$ cat src/rtl/ped_crossing_sched_if.sv
// Signal bundle shared by the pedestrian scheduler, the button/time-base side
// and the traffic-light controller handshake.
interface ped_crossing_sched_if;
   logic       tick;
   logic [2:0] btn;
   logic       all_red;
   logic       hold;
   logic [2:0] walk;
   logic [2:0] dont_walk;
   logic [2:0] pend;
   logic       busy;
   logic       err;

   modport master (
      output tick, btn, all_red,
      input  hold, walk, dont_walk, pend, busy, err
   );

   modport slave (
      input  tick, btn, all_red,
      output hold, walk, dont_walk, pend, busy, err
   );
endinterface

$ cat src/rtl/ped_crossing_sched.sv
// Pedestrian-crossing scheduler: latches push-button requests, holds the
// intersection in all-red and grants walk intervals round-robin.
module ped_crossing_sched #(
   parameter int WALK_T  = 10,
   parameter int FLASH_T = 6,
   parameter int CLEAR_T = 2
) (
   input logic                 clk,
   input logic                 rst_n,
   ped_crossing_sched_if.slave bus
);

   typedef enum logic [2:0] {
      IDLE,
      WAIT_RED,
      WALK,
      FLASH,
      CLEAR,
      COOLDOWN
   } state_t;

   localparam logic [4:0] WALK_LAST  = 5'(WALK_T - 1);
   localparam logic [4:0] FLASH_LAST = 5'(FLASH_T - 1);
   localparam logic [4:0] CLEAR_LAST = 5'(CLEAR_T - 1);

   state_t     r_state;
   logic [2:0] r_btnMeta;
   logic [2:0] r_btnSync;
   logic [2:0] r_btnPrev;
   logic [2:0] r_btnEdge;
   logic [2:0] r_pend;
   logic [1:0] r_ptr;
   logic [1:0] r_grant;
   logic [4:0] r_cnt;
   logic       r_hold;
   logic [2:0] r_walk;
   logic [2:0] r_dontWalk;
   logic       r_busy;
   logic       r_err;

   logic [1:0] w_grant;
   logic [2:0] w_grantOneHot;
   logic [2:0] w_servedOneHot;
   logic [1:0] w_nextPtr;
   logic       w_grantNow;
   logic [2:0] w_discard;
   logic [2:0] w_pendNext;

   // Two-flop synchronizer followed by a registered rising-edge detector.
   always_ff @(posedge clk or negedge rst_n) begin
      if (!rst_n) begin
         r_btnMeta <= 3'b000;
         r_btnSync <= 3'b000;
         r_btnPrev <= 3'b000;
         r_btnEdge <= 3'b000;
      end else begin
         r_btnMeta <= bus.btn;
         r_btnSync <= r_btnMeta;
         r_btnPrev <= r_btnSync;
         r_btnEdge <= r_btnSync & ~r_btnPrev;
      end
   end

   // Round-robin search starting at the pointer, wrapping modulo three.
   always_comb begin
      w_grant = 2'd0;
      case (r_ptr)
         2'd1: begin
            if (r_pend[1])      w_grant = 2'd1;
            else if (r_pend[2]) w_grant = 2'd2;
            else                w_grant = 2'd0;
         end
         2'd2: begin
            if (r_pend[2])      w_grant = 2'd2;
            else if (r_pend[0]) w_grant = 2'd0;
            else                w_grant = 2'd1;
         end
         default: begin
            if (r_pend[0])      w_grant = 2'd0;
            else if (r_pend[1]) w_grant = 2'd1;
            else                w_grant = 2'd2;
         end
      endcase
   end

   assign w_grantOneHot  = 3'(3'b001 << w_grant);
   assign w_servedOneHot = 3'(3'b001 << r_grant);
   assign w_nextPtr      = (w_grant == 2'd2) ? 2'd0 : w_grant + 2'd1;
   assign w_grantNow     = (r_state == WAIT_RED) && bus.all_red;

   // A re-press of the approach being served is dropped until its clearance starts.
   always_comb begin
      w_discard = 3'b000;
      if (w_grantNow)
         w_discard = w_grantOneHot;
      else if ((r_state == WALK) || (r_state == FLASH))
         w_discard = w_servedOneHot;
   end

   assign w_pendNext = (r_pend & ~(w_grantNow ? w_grantOneHot : 3'b000))
                     | (r_btnEdge & ~w_discard);

   // Sequencer with registered lamp, hold and status outputs.
   always_ff @(posedge clk or negedge rst_n) begin
      if (!rst_n) begin
         r_state    <= IDLE;
         r_pend     <= 3'b000;
         r_ptr      <= 2'd0;
         r_grant    <= 2'd0;
         r_cnt      <= 5'd0;
         r_hold     <= 1'b0;
         r_walk     <= 3'b000;
         r_dontWalk <= 3'b111;
         r_busy     <= 1'b0;
         r_err      <= 1'b0;
      end else begin
         r_pend <= w_pendNext;
         case (r_state)
            IDLE: begin
               if (r_pend != 3'b000) begin
                  r_state <= WAIT_RED;
                  r_hold  <= 1'b1;
                  r_busy  <= 1'b1;
               end
            end
            WAIT_RED: begin
               if (bus.all_red) begin
                  r_state    <= WALK;
                  r_grant    <= w_grant;
                  r_ptr      <= w_nextPtr;
                  r_cnt      <= 5'd0;
                  r_walk     <= w_grantOneHot;
                  r_dontWalk <= ~w_grantOneHot;
               end
            end
            WALK: begin
               if (!bus.all_red) begin
                  r_state    <= CLEAR;
                  r_cnt      <= 5'd0;
                  r_walk     <= 3'b000;
                  r_dontWalk <= 3'b111;
                  r_err      <= 1'b1;
               end else if (bus.tick) begin
                  if (r_cnt == WALK_LAST) begin
                     r_state <= FLASH;
                     r_cnt   <= 5'd0;
                  end else begin
                     r_cnt <= r_cnt + 5'd1;
                  end
               end
            end
            FLASH: begin
               if (!bus.all_red) begin
                  r_state    <= CLEAR;
                  r_cnt      <= 5'd0;
                  r_walk     <= 3'b000;
                  r_dontWalk <= 3'b111;
                  r_err      <= 1'b1;
               end else if (bus.tick) begin
                  if (r_cnt == FLASH_LAST) begin
                     r_state    <= CLEAR;
                     r_cnt      <= 5'd0;
                     r_walk     <= 3'b000;
                     r_dontWalk <= 3'b111;
                  end else begin
                     r_cnt  <= r_cnt + 5'd1;
                     r_walk <= r_walk ^ w_servedOneHot;
                  end
               end
            end
            CLEAR: begin
               if (bus.tick) begin
                  if (r_cnt == CLEAR_LAST) begin
                     r_state <= COOLDOWN;
                     r_cnt   <= 5'd0;
                     r_hold  <= 1'b0;
                  end else begin
                     r_cnt <= r_cnt + 5'd1;
                  end
               end
            end
            COOLDOWN: begin
               // Vehicles must see a green before the next pedestrian phase.
               if (!bus.all_red) begin
                  r_state <= IDLE;
                  r_busy  <= 1'b0;
               end
            end
            default: begin
               r_state    <= IDLE;
               r_hold     <= 1'b0;
               r_walk     <= 3'b000;
               r_dontWalk <= 3'b111;
               r_busy     <= 1'b0;
            end
         endcase
      end
   end

   assign bus.hold      = r_hold;
   assign bus.walk      = r_walk;
   assign bus.dont_walk = r_dontWalk;
   assign bus.pend      = r_pend;
   assign bus.busy      = r_busy;
   assign bus.err       = r_err;

endmodule

$ cat src/flat_wrapper.sv
// flat-port wrapper written by rule: the top's interface ports become plain ports
module ped_crossing_sched_flat 
#(
   parameter int WALK_T  = 10,
   parameter int FLASH_T = 6,
   parameter int CLEAR_T = 2
)
  (clk, rst_n, bus_tick, bus_btn, bus_all_red, bus_hold, bus_walk, bus_dont_walk, bus_pend, bus_busy, bus_err);
  ped_crossing_sched_if bus_i ();
  input logic clk;
  input logic rst_n;
  input wire logic [$bits(bus_i.tick)-1:0] bus_tick;
  input wire logic [$bits(bus_i.btn)-1:0] bus_btn;
  input wire logic [$bits(bus_i.all_red)-1:0] bus_all_red;
  output wire logic [$bits(bus_i.hold)-1:0] bus_hold;
  output wire logic [$bits(bus_i.walk)-1:0] bus_walk;
  output wire logic [$bits(bus_i.dont_walk)-1:0] bus_dont_walk;
  output wire logic [$bits(bus_i.pend)-1:0] bus_pend;
  output wire logic [$bits(bus_i.busy)-1:0] bus_busy;
  output wire logic [$bits(bus_i.err)-1:0] bus_err;
  assign bus_i.tick = bus_tick;
  assign bus_i.btn = bus_btn;
  assign bus_i.all_red = bus_all_red;
  assign bus_hold = bus_i.hold;
  assign bus_walk = bus_i.walk;
  assign bus_dont_walk = bus_i.dont_walk;
  assign bus_pend = bus_i.pend;
  assign bus_busy = bus_i.busy;
  assign bus_err = bus_i.err;
  ped_crossing_sched #(.WALK_T(WALK_T), .FLASH_T(FLASH_T), .CLEAR_T(CLEAR_T)) u_core (.clk(clk), .rst_n(rst_n), .bus(bus_i));
endmodule
$ cat config.mk
export PLATFORM = asap7
export DESIGN_NAME = ped_crossing_sched_flat
export DESIGN_NICKNAME = d
export VERILOG_FILES = /design/src/rtl/ped_crossing_sched_if.sv /design/src/rtl/ped_crossing_sched.sv /design/src/flat_wrapper.sv
export SDC_FILE = /design/constraint.sdc
export NUM_CORES = 1
export LEC_CHECK = 0
export BUFFER_PORTS_ARGS = -buffer_cell BUFx2_ASAP7_75t_R
export CAP_MARGIN = 40
export CORE_MARGIN = 1.5
export CORE_UTILIZATION = 40
export CORNER = BC
export CTS_CLUSTER_SIZE = 16
export DETAILED_ROUTE_END_ITERATION = 8
export PLACE_DENSITY = 0.59
export REMOVE_ABC_BUFFERS = 1
export SLEW_MARGIN = 10
export SYNTH_ARGS = -nofsm -noshare
export SYNTH_HDL_FRONTEND = slang
export SYNTH_SLANG_ARGS = --single-unit
$ cat constraint.sdc
# times in ps, capacitances in fF
create_clock -name clk -period 270 [get_ports clk]
set_clock_uncertainty 10 [all_clocks]
set_input_delay 13.5 -clock clk [delete_from_list [all_inputs] [get_ports clk]]
set_output_delay 13.5 -clock clk [all_outputs]
set_load 0.5 [all_outputs]
==> results of run 1 <==
[placed cells by master, fill, tap and decap left out, types with 2 or more instances in the layout]
| master | n |
|---|---|
| AND4x1 | 8 |
| OR3x1 | 8 |
| BUFx12 | 3 |
| NAND2x1 | 7 |
| AO21x1 | 20 |
| TIEHIx1 | 35 |
| AO32x1 | 3 |
| AND3x1 | 13 |
| NOR2x1 | 6 |
| DFFASRHQNx1 | 35 |
| OA21x2 | 12 |
| OA211x2 | 3 |
| BUFx2 | 41 |
| AOI22x1 | 2 |
| BUFx3 | 3 |
| AOI21x1 | 4 |
| INVx1 | 31 |
| OR2x2 | 3 |
| OAI21x1 | 4 |
| AND2x2 | 10 |
[cell type report]
type                       count  area share [%]
tie                           35            4.60
multi-input combinational    114            34.3
timing repair buffer          39            8.68
inverter                      32            4.25
tap                           58            5.09
sequential                    35            39.9
clock buffer                   8            3.20
[cells in the mapped netlist (4+ instances only)]
| cell | instances | share of area, % |
|---|---|---|
| NOR2x1 | 6 | 2.0 |
| OR3x1 | 8 | 2.6 |
| OA21x2 | 12 | 4.6 |
| INVx1 | 31 | 5.1 |
| AND3x1 | 13 | 4.3 |
| AND4x1 | 8 | 3.1 |
| BUFx2 | 4 | 1.1 |
| OAI21x1 | 4 | 1.8 |
| NAND2x1 | 7 | 2.3 |
| DFFASRHQNx1 | 35 | 50 |
| AOI21x1 | 4 | 1.8 |
| AO21x1 | 20 | 6.6 |
| AND2x2 | 10 | 3.3 |
[worst min-delay path: cells and delay by family]
kind	cells	cell delay, ps
buf+inv	5	61
[worst max-delay path by stage]
| stage | endpoint | cells past startpoint | startpoint |
|---|---|---|---|
| 6_report | u_core.r_state[1]$_DFFE_PN0P_ | 6 | u_core.r_state[0]$_DFFE_PN0P_ |
| 5_1_grt | u_core.r_state[2]$_DFFE_PN0P_ | 6 | u_core.r_state[0]$_DFFE_PN0P_ |
| 4_1_cts | u_core.r_state[1]$_DFFE_PN0P_ | 6 | u_core.r_state[0]$_DFFE_PN0P_ |
| 3_5_place_dp | u_core.r_state[1]$_DFFE_PN0P_ | 6 | u_core.r_state[0]$_DFFE_PN0P_ |
| 3_3_place_gp | u_core.r_state[1]$_DFFE_PN0P_ | 6 | u_core.r_state[0]$_DFFE_PN0P_ |
| 2_1_floorplan | u_core.r_state[1]$_DFFE_PN0P_ | 6 | u_core.r_state[1]$_DFFE_PN0P_ |
[per-layer routing]
metal | GRT usage (%) | routed length, um | vias up
M7 | 0 | 0 | -
M1 | - | - | 752
M4 | 1.92 | 42 | 16
M3 | 10.1 | 242 | 101
M6 | 0 | 0 | 0
M5 | 1.68 | 15 | 0
M2 | 10.4 | 184 | 1072
[state kept, by name, indices dropped and copies added (netlist names), 2 cells and up]
| register | flops |
|---|---|
| u_core.bus.dont_walk | 3 |
| u_core.bus.pend | 3 |
| u_core.bus.walk | 3 |
| u_core.r_btnEdge | 3 |
| u_core.r_btnMeta | 3 |
| u_core.r_btnPrev | 3 |
| u_core.r_btnSync | 3 |
| u_core.r_cnt | 5 |
| u_core.r_grant | 2 |
| u_core.r_state | 3 |
[logic make-up after synthesis]
kind of cell,Yosys count,share of synthesized area (%)
AND/OR/NAND/NOR,61,21.6
AO/OA/AOI/OAI,51,20.3
buffers and inverters,37,6.77
flip-flops,35,50.1
XOR/XNOR,1,0.605
adder cells (fa/ha/maj),1,0.495
other,1,0.165
[power groups by stage]
stage               clock [mW]  sequential [mW]  combinational [mW]
floorplan                    0            0.311               0.344
global placement             0            0.309               0.431
detailed placement           0            0.309               0.431
CTS                      0.169            0.303               0.438
global route             0.175            0.308               0.458
finish                   0.166            0.303               0.437
[timing repair]
action / 4_1_cts / 5_1_grt
gates resized for setup: 0 / 0
hold buffers: 18 / 0
endpoints found under the hold margin: 36 / 0
[per-stage QoR]
step / instance area (sq um) / std cells / setup WS [ps] / total power, mW / utilization (%)
after floorplan: 27.6 / 216 / 31.5 / 0.655 / -
after global placement: 30.9 / 295 / 33.6 / 0.740 / 48.7
after detailed placement: 30.9 / 295 / 31.7 / 0.740 / 48.7
after CTS: 33.3 / 321 / 29.4 / 0.911 / 52.4
after global routing: 33.3 / 321 / 19.7 / 0.940 / 52.4
final: 33.3 / 321 / 27.4 / 0.907 / 52.4
==> flow_summary.json, run 1 <==
{
  "status": "finished, final reports clean",
  "max_freq_ghz": 4.12,
  "grt_pass1_vias": 1737,
  "worstPathMaxFanout": 9,
  "hpwlAfterDp_um": 344,
  "r2r_start": "u_core.r_state[0]$_DFFE_PN0P_",
  "cts-buffers-inserted": 5,
  "async_flop_share_pct": 100,
  "cts_tree": "built",
  "place_congestion": 0.547,
  "clockRootBuffer": "BUFx2",
  "clkPwrFrac_pct": 18.3,
  "drt_pass1_iterations": 2,
  "powerDensity_nw_per_um2": 27300,
  "drv_cap": 0,
  "avgRoutedWirePerCell_um": 1.51,
  "clock_sinks": 35,
  "clk_pin_slew_ps": 25,
  "holdWs_ps": 3.33,
  "synthFlopType": "DFFASRHQNx1",
  "cts_max_level": 2,
  "rsz0062_at_grt": "no",
  "relSlewSlack_pct": 66.2,
  "syn_area_sq_um": 26.5,
  "regArea_sq_um": 13.3,
  "clockBufferDepth": 2,
  "overflow": 0,
  "hold_viol_final": 0,
  "grt_use_total_pct": 4.96,
  "timing.critical_path.buf_inv": 1,
  "critical_path_arrival_ps": 272,
  "final.setup.tns_ps": 0,
  "fin_crit_ps": 243,
  "clock_latency_ps": 38,
  "yosysSeqAreaShare_pct": 50.1,
  "p_switching_mw": 0.350,
  "synthCells": 187,
  "vdd.ir_drop.worst_v": 0.00420,
  "cp_data_required_time_ps": 299,
  "grt_pass1_wl_um": 800,
  "path_cells": "INVx1 > AND4x1 > AO222x2 > OR4x1 > OR3x1 > AND2x4",
  "share_comb_of_total_power_pct": 48.2,
  "period_share_pct": 89.9,
  "diodes": 0,
  "slowest_stage": "DFFASRHQNx1",
  "drtIter0Drc": 49,
  "core_area_sq_um": 63.4,
  "critical_path_class": "flop to flop",
  "r2r_cells": 6,
  "vias": 1941,
  "routed_wl_um": 485,
  "hold_class": "input port to asynchronous set/reset pin",
  "fin_nets": 269,
  "syn_area_per_cell_sq_um": 0.142,
  "std_cell_rows": 29,
  "drc": 0,
  "start_util_pct": 41.8,
  "crit_family": "simple AND/OR/NAND/NOR gates",
  "reg2reg_to": "u_core.r_state[1]$_DFFE_PN0P_",
  "drive_above_1_share_pct": 30.4,
  "dieArea_sq_um": 124,
  "fill_cells": 346,
  "setup_viol": 0,
  "p_leak_nw": 16.6,
  "worstSetupStartpointType": "flop",
  "end_kind": "flop",
  "ys_ff_latch": 35,
  "intPower_mw": 0.557,
  "worstMarginPinSlew_ps": 108,
  "slowest_delay_ps": 63,
  "p_sw_share_pct": 38.6,
  "drt.antenna.violating_nets": 0,
  "power_frac_seq_pct": 33.5,
  "synth_cell_types": 31,
  "r2r_slack_ps": 27,
  "multi_input_area_sq_um": 11.4,
  "cts_setup_buffers": 0,
  "die_h_um": 11.1,
  "die_x_um": 11.1,
  "io_pins": 19,
  "viasPerCell": 6.05,
  "ys_warn_count": 1,
  "portBuffers": 18,
  "areaGrowthSynthToFinish_pct": 25.5,
  "grt_max_degree": 33,
  "final-max-slew-violation-count": 0
}
No activity file was read; power rests on OpenSTA's default activity.
==> inputs of run 2 (changes only) <==
Settings changed: ABC_AREA set to 1.
==> flow_summary.json, run 2 <==
{
  "fin_crit_ps": 237,
  "worstPathMaxFanout": 9,
  "drtIter0Drc": 27,
  "slowest_delay_ps": 82,
  "grt_pass1_vias": 1750,
  "hold_class": "input port to flop",
  "period_share_pct": 88.0,
  "cts_resized": 0,
  "yosysTopAreaCell": "DFFASRHQNx1",
  "diodes": 0,
  "grt_use_total_pct": 4.85,
  "std_cell_rows": 32,
  "worstMarginPinSlew_ps": 109,
  "clkPwrFrac_pct": 11.3,
  "synth_cell_types": 26,
  "cts_max_level": 2,
  "drc": 0,
  "setup_viol": 0,
  "startpoint": "u_core.r_state[2]$_DFFE_PN0P_",
  "clock_sinks": 35,
  "overflow": 0,
  "timing.critical_path.buf_inv": 0,
  "cts-buffers-inserted": 5,
  "viasPerCell": 5.49,
  "synth.most_common_cell": "DFFASRHQNx1",
  "slowest_stage": "DFFASRHQNx1",
  "dieArea_sq_um": 139,
  "worstSetupStartpointType": "flop",
  "areaGrowthSynthToFinish_pct": 20.9,
  "async_flop_share_pct": 100,
  "drt_pass1_iterations": 3,
  "max_freq_ghz": 4.21,
  "intPower_mw": 0.561,
  "crit_family": "simple AND/OR/NAND/NOR gates",
  "routed_wl_um": 513,
  "portBuffers": 18,
  "path_cells": "NAND2x2 > NOR2x2 > NAND2x2 > NAND3x1 > NOR2x2 > NOR2x1 > AOI21x1",
  "largest_reg_flops": 5,
  "rsz0062_at_grt": "no",
  "p_sw_share_pct": 47.8,
  "drive_above_1_share_pct": 30.3,
  "place_congestion": 0.561,
  "fin_nets": 296,
  "clockBufferDepth": 2,
  "grt_max_degree": 33,
  "hold_viol_final": 0,
  "layout_common_cells": "BUFx2 (41), DFFASRHQNx1 (35), TIEHIx1 (35), INVx1 (33), NAND2x1 (26)",
  "cp_data_required_time_ps": 286,
  "final_common_cell": "BUFx2",
  "power_mw": 1.07,
  "clockRootBuffer": "BUFx2",
  "io_pins": 19,
  "die_x_um": 11.8,
  "yosysSeqAreaShare_pct": 43.1,
  "synthTopCellsByCount": "DFFASRHQNx1 (35), INVx1 (33), NAND2x1 (26)",
  "grt_pass1_wl_um": 861,
  "r2r_start": "u_core.r_state[2]$_DFFE_PN0P_",
  "hold_buffers": 18,
  "ys_ff_latch": 35,
  "p_leak_nw": 19.0,
  "critical_path_class": "flop to flop",
  "synthCells": 213,
  "min_path_cells": 4,
  "worstHoldStart": "bus_tick",
  "cts_setup_buffers": 0,
  "start_util_pct": 40.7,
  "cts_tree": "built",
  "setup_slack_ps": 32.5,
  "top_register": "u_core.r_cnt",
  "syn_area_per_cell_sq_um": 0.145,
  "place_ws_ps": 39.5,
  "syn_area_sq_um": 30.8,
  "clk_pin_slew_ps": 27,
  "core_area_sq_um": 75.6,
  "status": "finished, final reports clean",
  "power_frac_seq_pct": 31.1,
  "final.setup.tns_ps": 0,
  "drt.antenna.violating_nets": 0,
  "synthFlopType": "DFFASRHQNx1",
  "holdWs_ps": 1.30,
  "hpwlAfterDp_um": 389,
  "powerDensity_nw_per_um2": 28900,
  "avgRoutedWirePerCell_um": 1.45,
  "clock_latency_ps": 40,
  "ys_warn_count": 1,
  "share_comb_of_total_power_pct": 57.6,
  "synthTopCellsByArea": "DFFASRHQNx1 (43%), NAND2x1 (7.4%), NOR2x1 (6.3%), AOI21x1 (5.3%), INVx1 (4.7%)",
  "final-max-slew-violation-count": 0,
  "relSlewSlack_pct": 66.1,
  "vdd.ir_drop.worst_v": 0.00515,
  "r2r_cells": 7,
  "die_h_um": 11.8,
  "path_depth": 7,
  "end_kind": "flop",
  "post-route-util_pct": 49.3,
  "p_switching_mw": 0.513,
  "drv_cap": 0,
  "synth.top_cell.area_share_pct": 43.1,
  "critical_path_arrival_ps": 253,
  "vias": 1945
}
[run 2: power groups by stage]
| stage | sequential (mW) | combinational, mW | clock (mW) |
|---|---|---|---|
| floorplan | 0.331 | 0.541 | 0 |
| global placement | 0.340 | 0.614 | 0 |
| detailed placement | 0.341 | 0.615 | 0 |
| CTS | 0.335 | 0.622 | 0.123 |
| global route | 0.340 | 0.650 | 0.129 |
| finish | 0.334 | 0.618 | 0.122 |
[run 2: worst reg2reg max path: stages (launching register included)]
cell and delay [ps]:
DFFASRHQNx1 82, NAND2x2 37, NOR2x2 16, NAND2x2 12, NAND3x1 16, NOR2x2 26, NOR2x1 15, AOI21x1 11
[run 2: worst paths after layout]
kind | end | slack [ps]
max | u_core.r_cnt[3]$_DFFE_PN0P_ | 33
min | u_core.bus.walk[1]$_DFFE_PN0P_ | 1
max reg2reg | u_core.r_cnt[3]$_DFFE_PN0P_ | 33
min reg2reg | u_core.r_btnSync[0]$_DFF_PN0_ | 21
max in group asynchronous | u_core.r_btnSync[2]$_DFF_PN0_ | 199
min in group asynchronous | u_core.bus.dont_walk[0]$_DFFE_PN1P_ | 4
[run 2: area by class of cell]
type / instances / area (sq um)
Inverter: 36 / 1.72
Timing Repair Buffer: 36 / 2.62
Multi-Input combinational cell: 140 / 15.5
Fill cell: 423 / 38.3
Tap cell: 64 / 1.87
Clock buffer: 6 / 0.539
Tie cell: 35 / 1.53
Sequential cell: 35 / 13.3
Clock inverter: 2 / 0.190
[run 2: stage by stage]
step | instance area (sq um) | std cells
after detailed placement | 35.2 | 328
after floorplan | 32.0 | 246
after global routing | 37.2 | 354
after CTS | 37.2 | 354
after global placement | 35.2 | 328
final | 37.2 | 354
[run 2: logic make-up (layout without fill, tap and decap cells)]
group / Yosys count / after routing / share of synthesized area (%)
simple gates: 94 / 94 / 33.0
other cells: 1 / 35 / 0.142
xor+xnor: 7 / 7 / 3.65
buf+inv: 37 / 80 / 6.44
flops: 35 / 35 / 43.1
compound gates: 39 / 39 / 13.7
[run 2: layer usage]
layer	vias up	track usage, %	wire [um]
M1	775	-	-
M2	1084	11.6	221
M3	73	9.37	248
M4	13	1.63	31
M5	0	1.14	11
M6	0	0	0
M7	-	0	0
==> inputs of run 3 (changes only) <==
Settings changed: ABC_AREA 1 to unset, GPL_TIMING_DRIVEN set to 0.
==> flow_summary.json, run 3 (synthesized netlist as in run 1, its figures left out) <==
{
  "status": "finished, final reports clean",
  "start_util_pct": 41.8,
  "wl_m2_um": 200,
  "final-max-slew-violation-count": 0,
  "place_congestion": 0.529,
  "slowest_delay_ps": 72,
  "areaGrowthSynthToFinish_pct": 24.4,
  "clock_sinks": 35,
  "worstPathMaxFanout": 11,
  "clockRootBuffer": "BUFx2",
  "clockBufferDepth": 2,
  "portBuffers": 18,
  "r2r_cells": 6,
  "viasPerCell": 6.15,
  "routed_wl_um": 500,
  "clock_latency_ps": 40,
  "drt_pass1_iterations": 2,
  "drt.antenna.violating_nets": 0,
  "cts_max_level": 2,
  "core_area_sq_um": 63.4,
  "hold_viol_final": 0,
  "r2r_slack_ps": 8,
  "reg2reg_to": "u_core.r_state[1]$_DFFE_PN0P_",
  "final.setup.tns_ps": 0,
  "path_cells": "INVx1 > AND4x1 > AO222x2 > OR4x1 > OR3x1 > AND2x4",
  "dieArea_sq_um": 124,
  "placed_cells": 292,
  "drtIter0Drc": 29,
  "drv_cap": 0,
  "grt_pass1_vias": 1702,
  "critical_path_class": "flop to flop",
  "top_register": "u_core.r_cnt",
  "grt_use_total_pct": 5.07,
  "critical_path_arrival_ps": 289,
  "rsz0062_at_grt": "no",
  "io_pins": 19,
  "grt_max_degree": 33,
  "drive_above_1_share_pct": 30.7,
  "p_leak_nw": 16.3,
  "relSlewSlack_pct": 67.2,
  "max_freq_ghz": 3.82,
  "overflow": 0,
  "diodes": 0,
  "hpwlAfterDp_um": 343,
  "fin_nets": 270,
  "wl_m3_um": 253,
  "period_share_pct": 96.9,
  "cp_data_required_time_ps": 298,
  "slowest_stage": "DFFASRHQNx1",
  "cts-buffers-inserted": 5,
  "fill_cells": 370,
  "cts_tree": "built",
  "layout.cells.non_filler": 322,
  "grt_pass1_wl_um": 816,
  "holdWs_ps": 1.47,
  "crit_family": "simple AND/OR/NAND/NOR gates",
  "power_mw": 0.862,
  "std_cell_rows": 29,
  "largest_reg_flops": 5,
  "fin_crit_ps": 262,
  "die_h_um": 11.1,
  "dr_wl_m4_um": 35,
  "worstSetupStartpointType": "flop",
  "r2r_start": "u_core.r_state[0]$_DFFE_PN0P_",
  "powerDensity_nw_per_um2": 26100,
  "hold_class": "input port to asynchronous set/reset pin",
  "timing.critical_path.buf_inv": 1,
  "drc": 0,
  "startpoint": "u_core.r_state[0]$_DFFE_PN0P_",
  "setup_viol": 0,
  "clk_pin_slew_ps": 29,
  "avgRoutedWirePerCell_um": 1.55,
  "worstMarginPinSlew_ps": 105,
  "layout_common_cells": "BUFx2 (41), DFFASRHQNx1 (35), TIEHIx1 (35), INVx1 (31), AO21x1 (20)",
  "vias": 1980,
  "die_x_um": 11.1,
  "vdd.ir_drop.worst_v": 0.00341,
  "end_kind": "flop",
  "final_common_cell": "BUFx2"
}
-- run 3: worst max path at each step --
| stage | depth (start not counted) | end |
|---|---|---|
| 6_report | 6 | u_core.r_state[1]$_DFFE_PN0P_ |
| 5_1_grt | 6 | u_core.r_state[0]$_DFFE_PN0P_ |
| 4_1_cts | 6 | u_core.r_state[0]$_DFFE_PN0P_ |
| 3_5_place_dp | 6 | u_core.r_state[1]$_DFFE_PN0P_ |
| 3_3_place_gp | 6 | u_core.r_state[1]$_DFFE_PN0P_ |
| 2_1_floorplan | 6 | u_core.r_state[1]$_DFFE_PN0P_ |
-- run 3: layout make-up --
type,instances,area [sq um],area share (%)
Sequential cell,35,13.3,40.2
Tap cell,58,1.69,5.13
Tie cell,35,1.53,4.64
Clock buffer,5,0.365,1.11
Clock inverter,3,0.277,0.840
Timing Repair Buffer,40,3.03,9.20
Multi-Input combinational cell,114,11.4,34.6
Inverter,32,1.41,4.29
-- run 3: power breakdown --
| group | switching [mW] | internal [mW] |
|---|---|---|
| Combinational | 0.215 | 0.231 |
| Sequential | 0.0716 | 0.235 |
| Clock | 0.0772 | 0.0334 |
| Total | 0.364 | 0.499 |
-- run 3: what timing repair did --
| item | in CTS | in global routing |
|---|---|---|
| hold buffers | 18 | 0 |
| gates resized for setup | 0 | 0 |
| endpoints found under the hold margin | 43 | 0 |
| setup buffers | 0 | 4 |
| endpoints found under the setup margin | 0 | 2 |
-- run 3: stage by stage --
step	util, %	setup WS (ps)	area (sq um)
after floorplan	-	31.5	27.6
after global routing	52.0	2.00	33.0
after global placement	48.3	13.4	30.6
after CTS	51.4	6.88	32.6
after detailed placement	48.3	13.1	30.6
final	52.0	8.49	33.0
-- run 3: worst reg2reg max path: cells and delay by family, from the launching register on --
| kind | cells | stage delay (ps) |
|---|---|---|
| buffers and inverters | 1 | 34 |
| flip-flops | 1 | 72 |
| AND/OR/NAND/NOR | 4 | 104 |
| AO/OA/AOI/OAI | 1 | 40 |
-- run 3: per-layer routing --
layer / global-route usage, % / up-vias / share of wire [%]
M2: 11.5 / 1127 / 40
M1: - / 754 / -
M6: 0 / 0 / 0
M5: 1.54 / 0 / 2.2
M4: 1.66 / 15 / 7.0
M3: 9.99 / 84 / 51
M7: 0 / - / 0
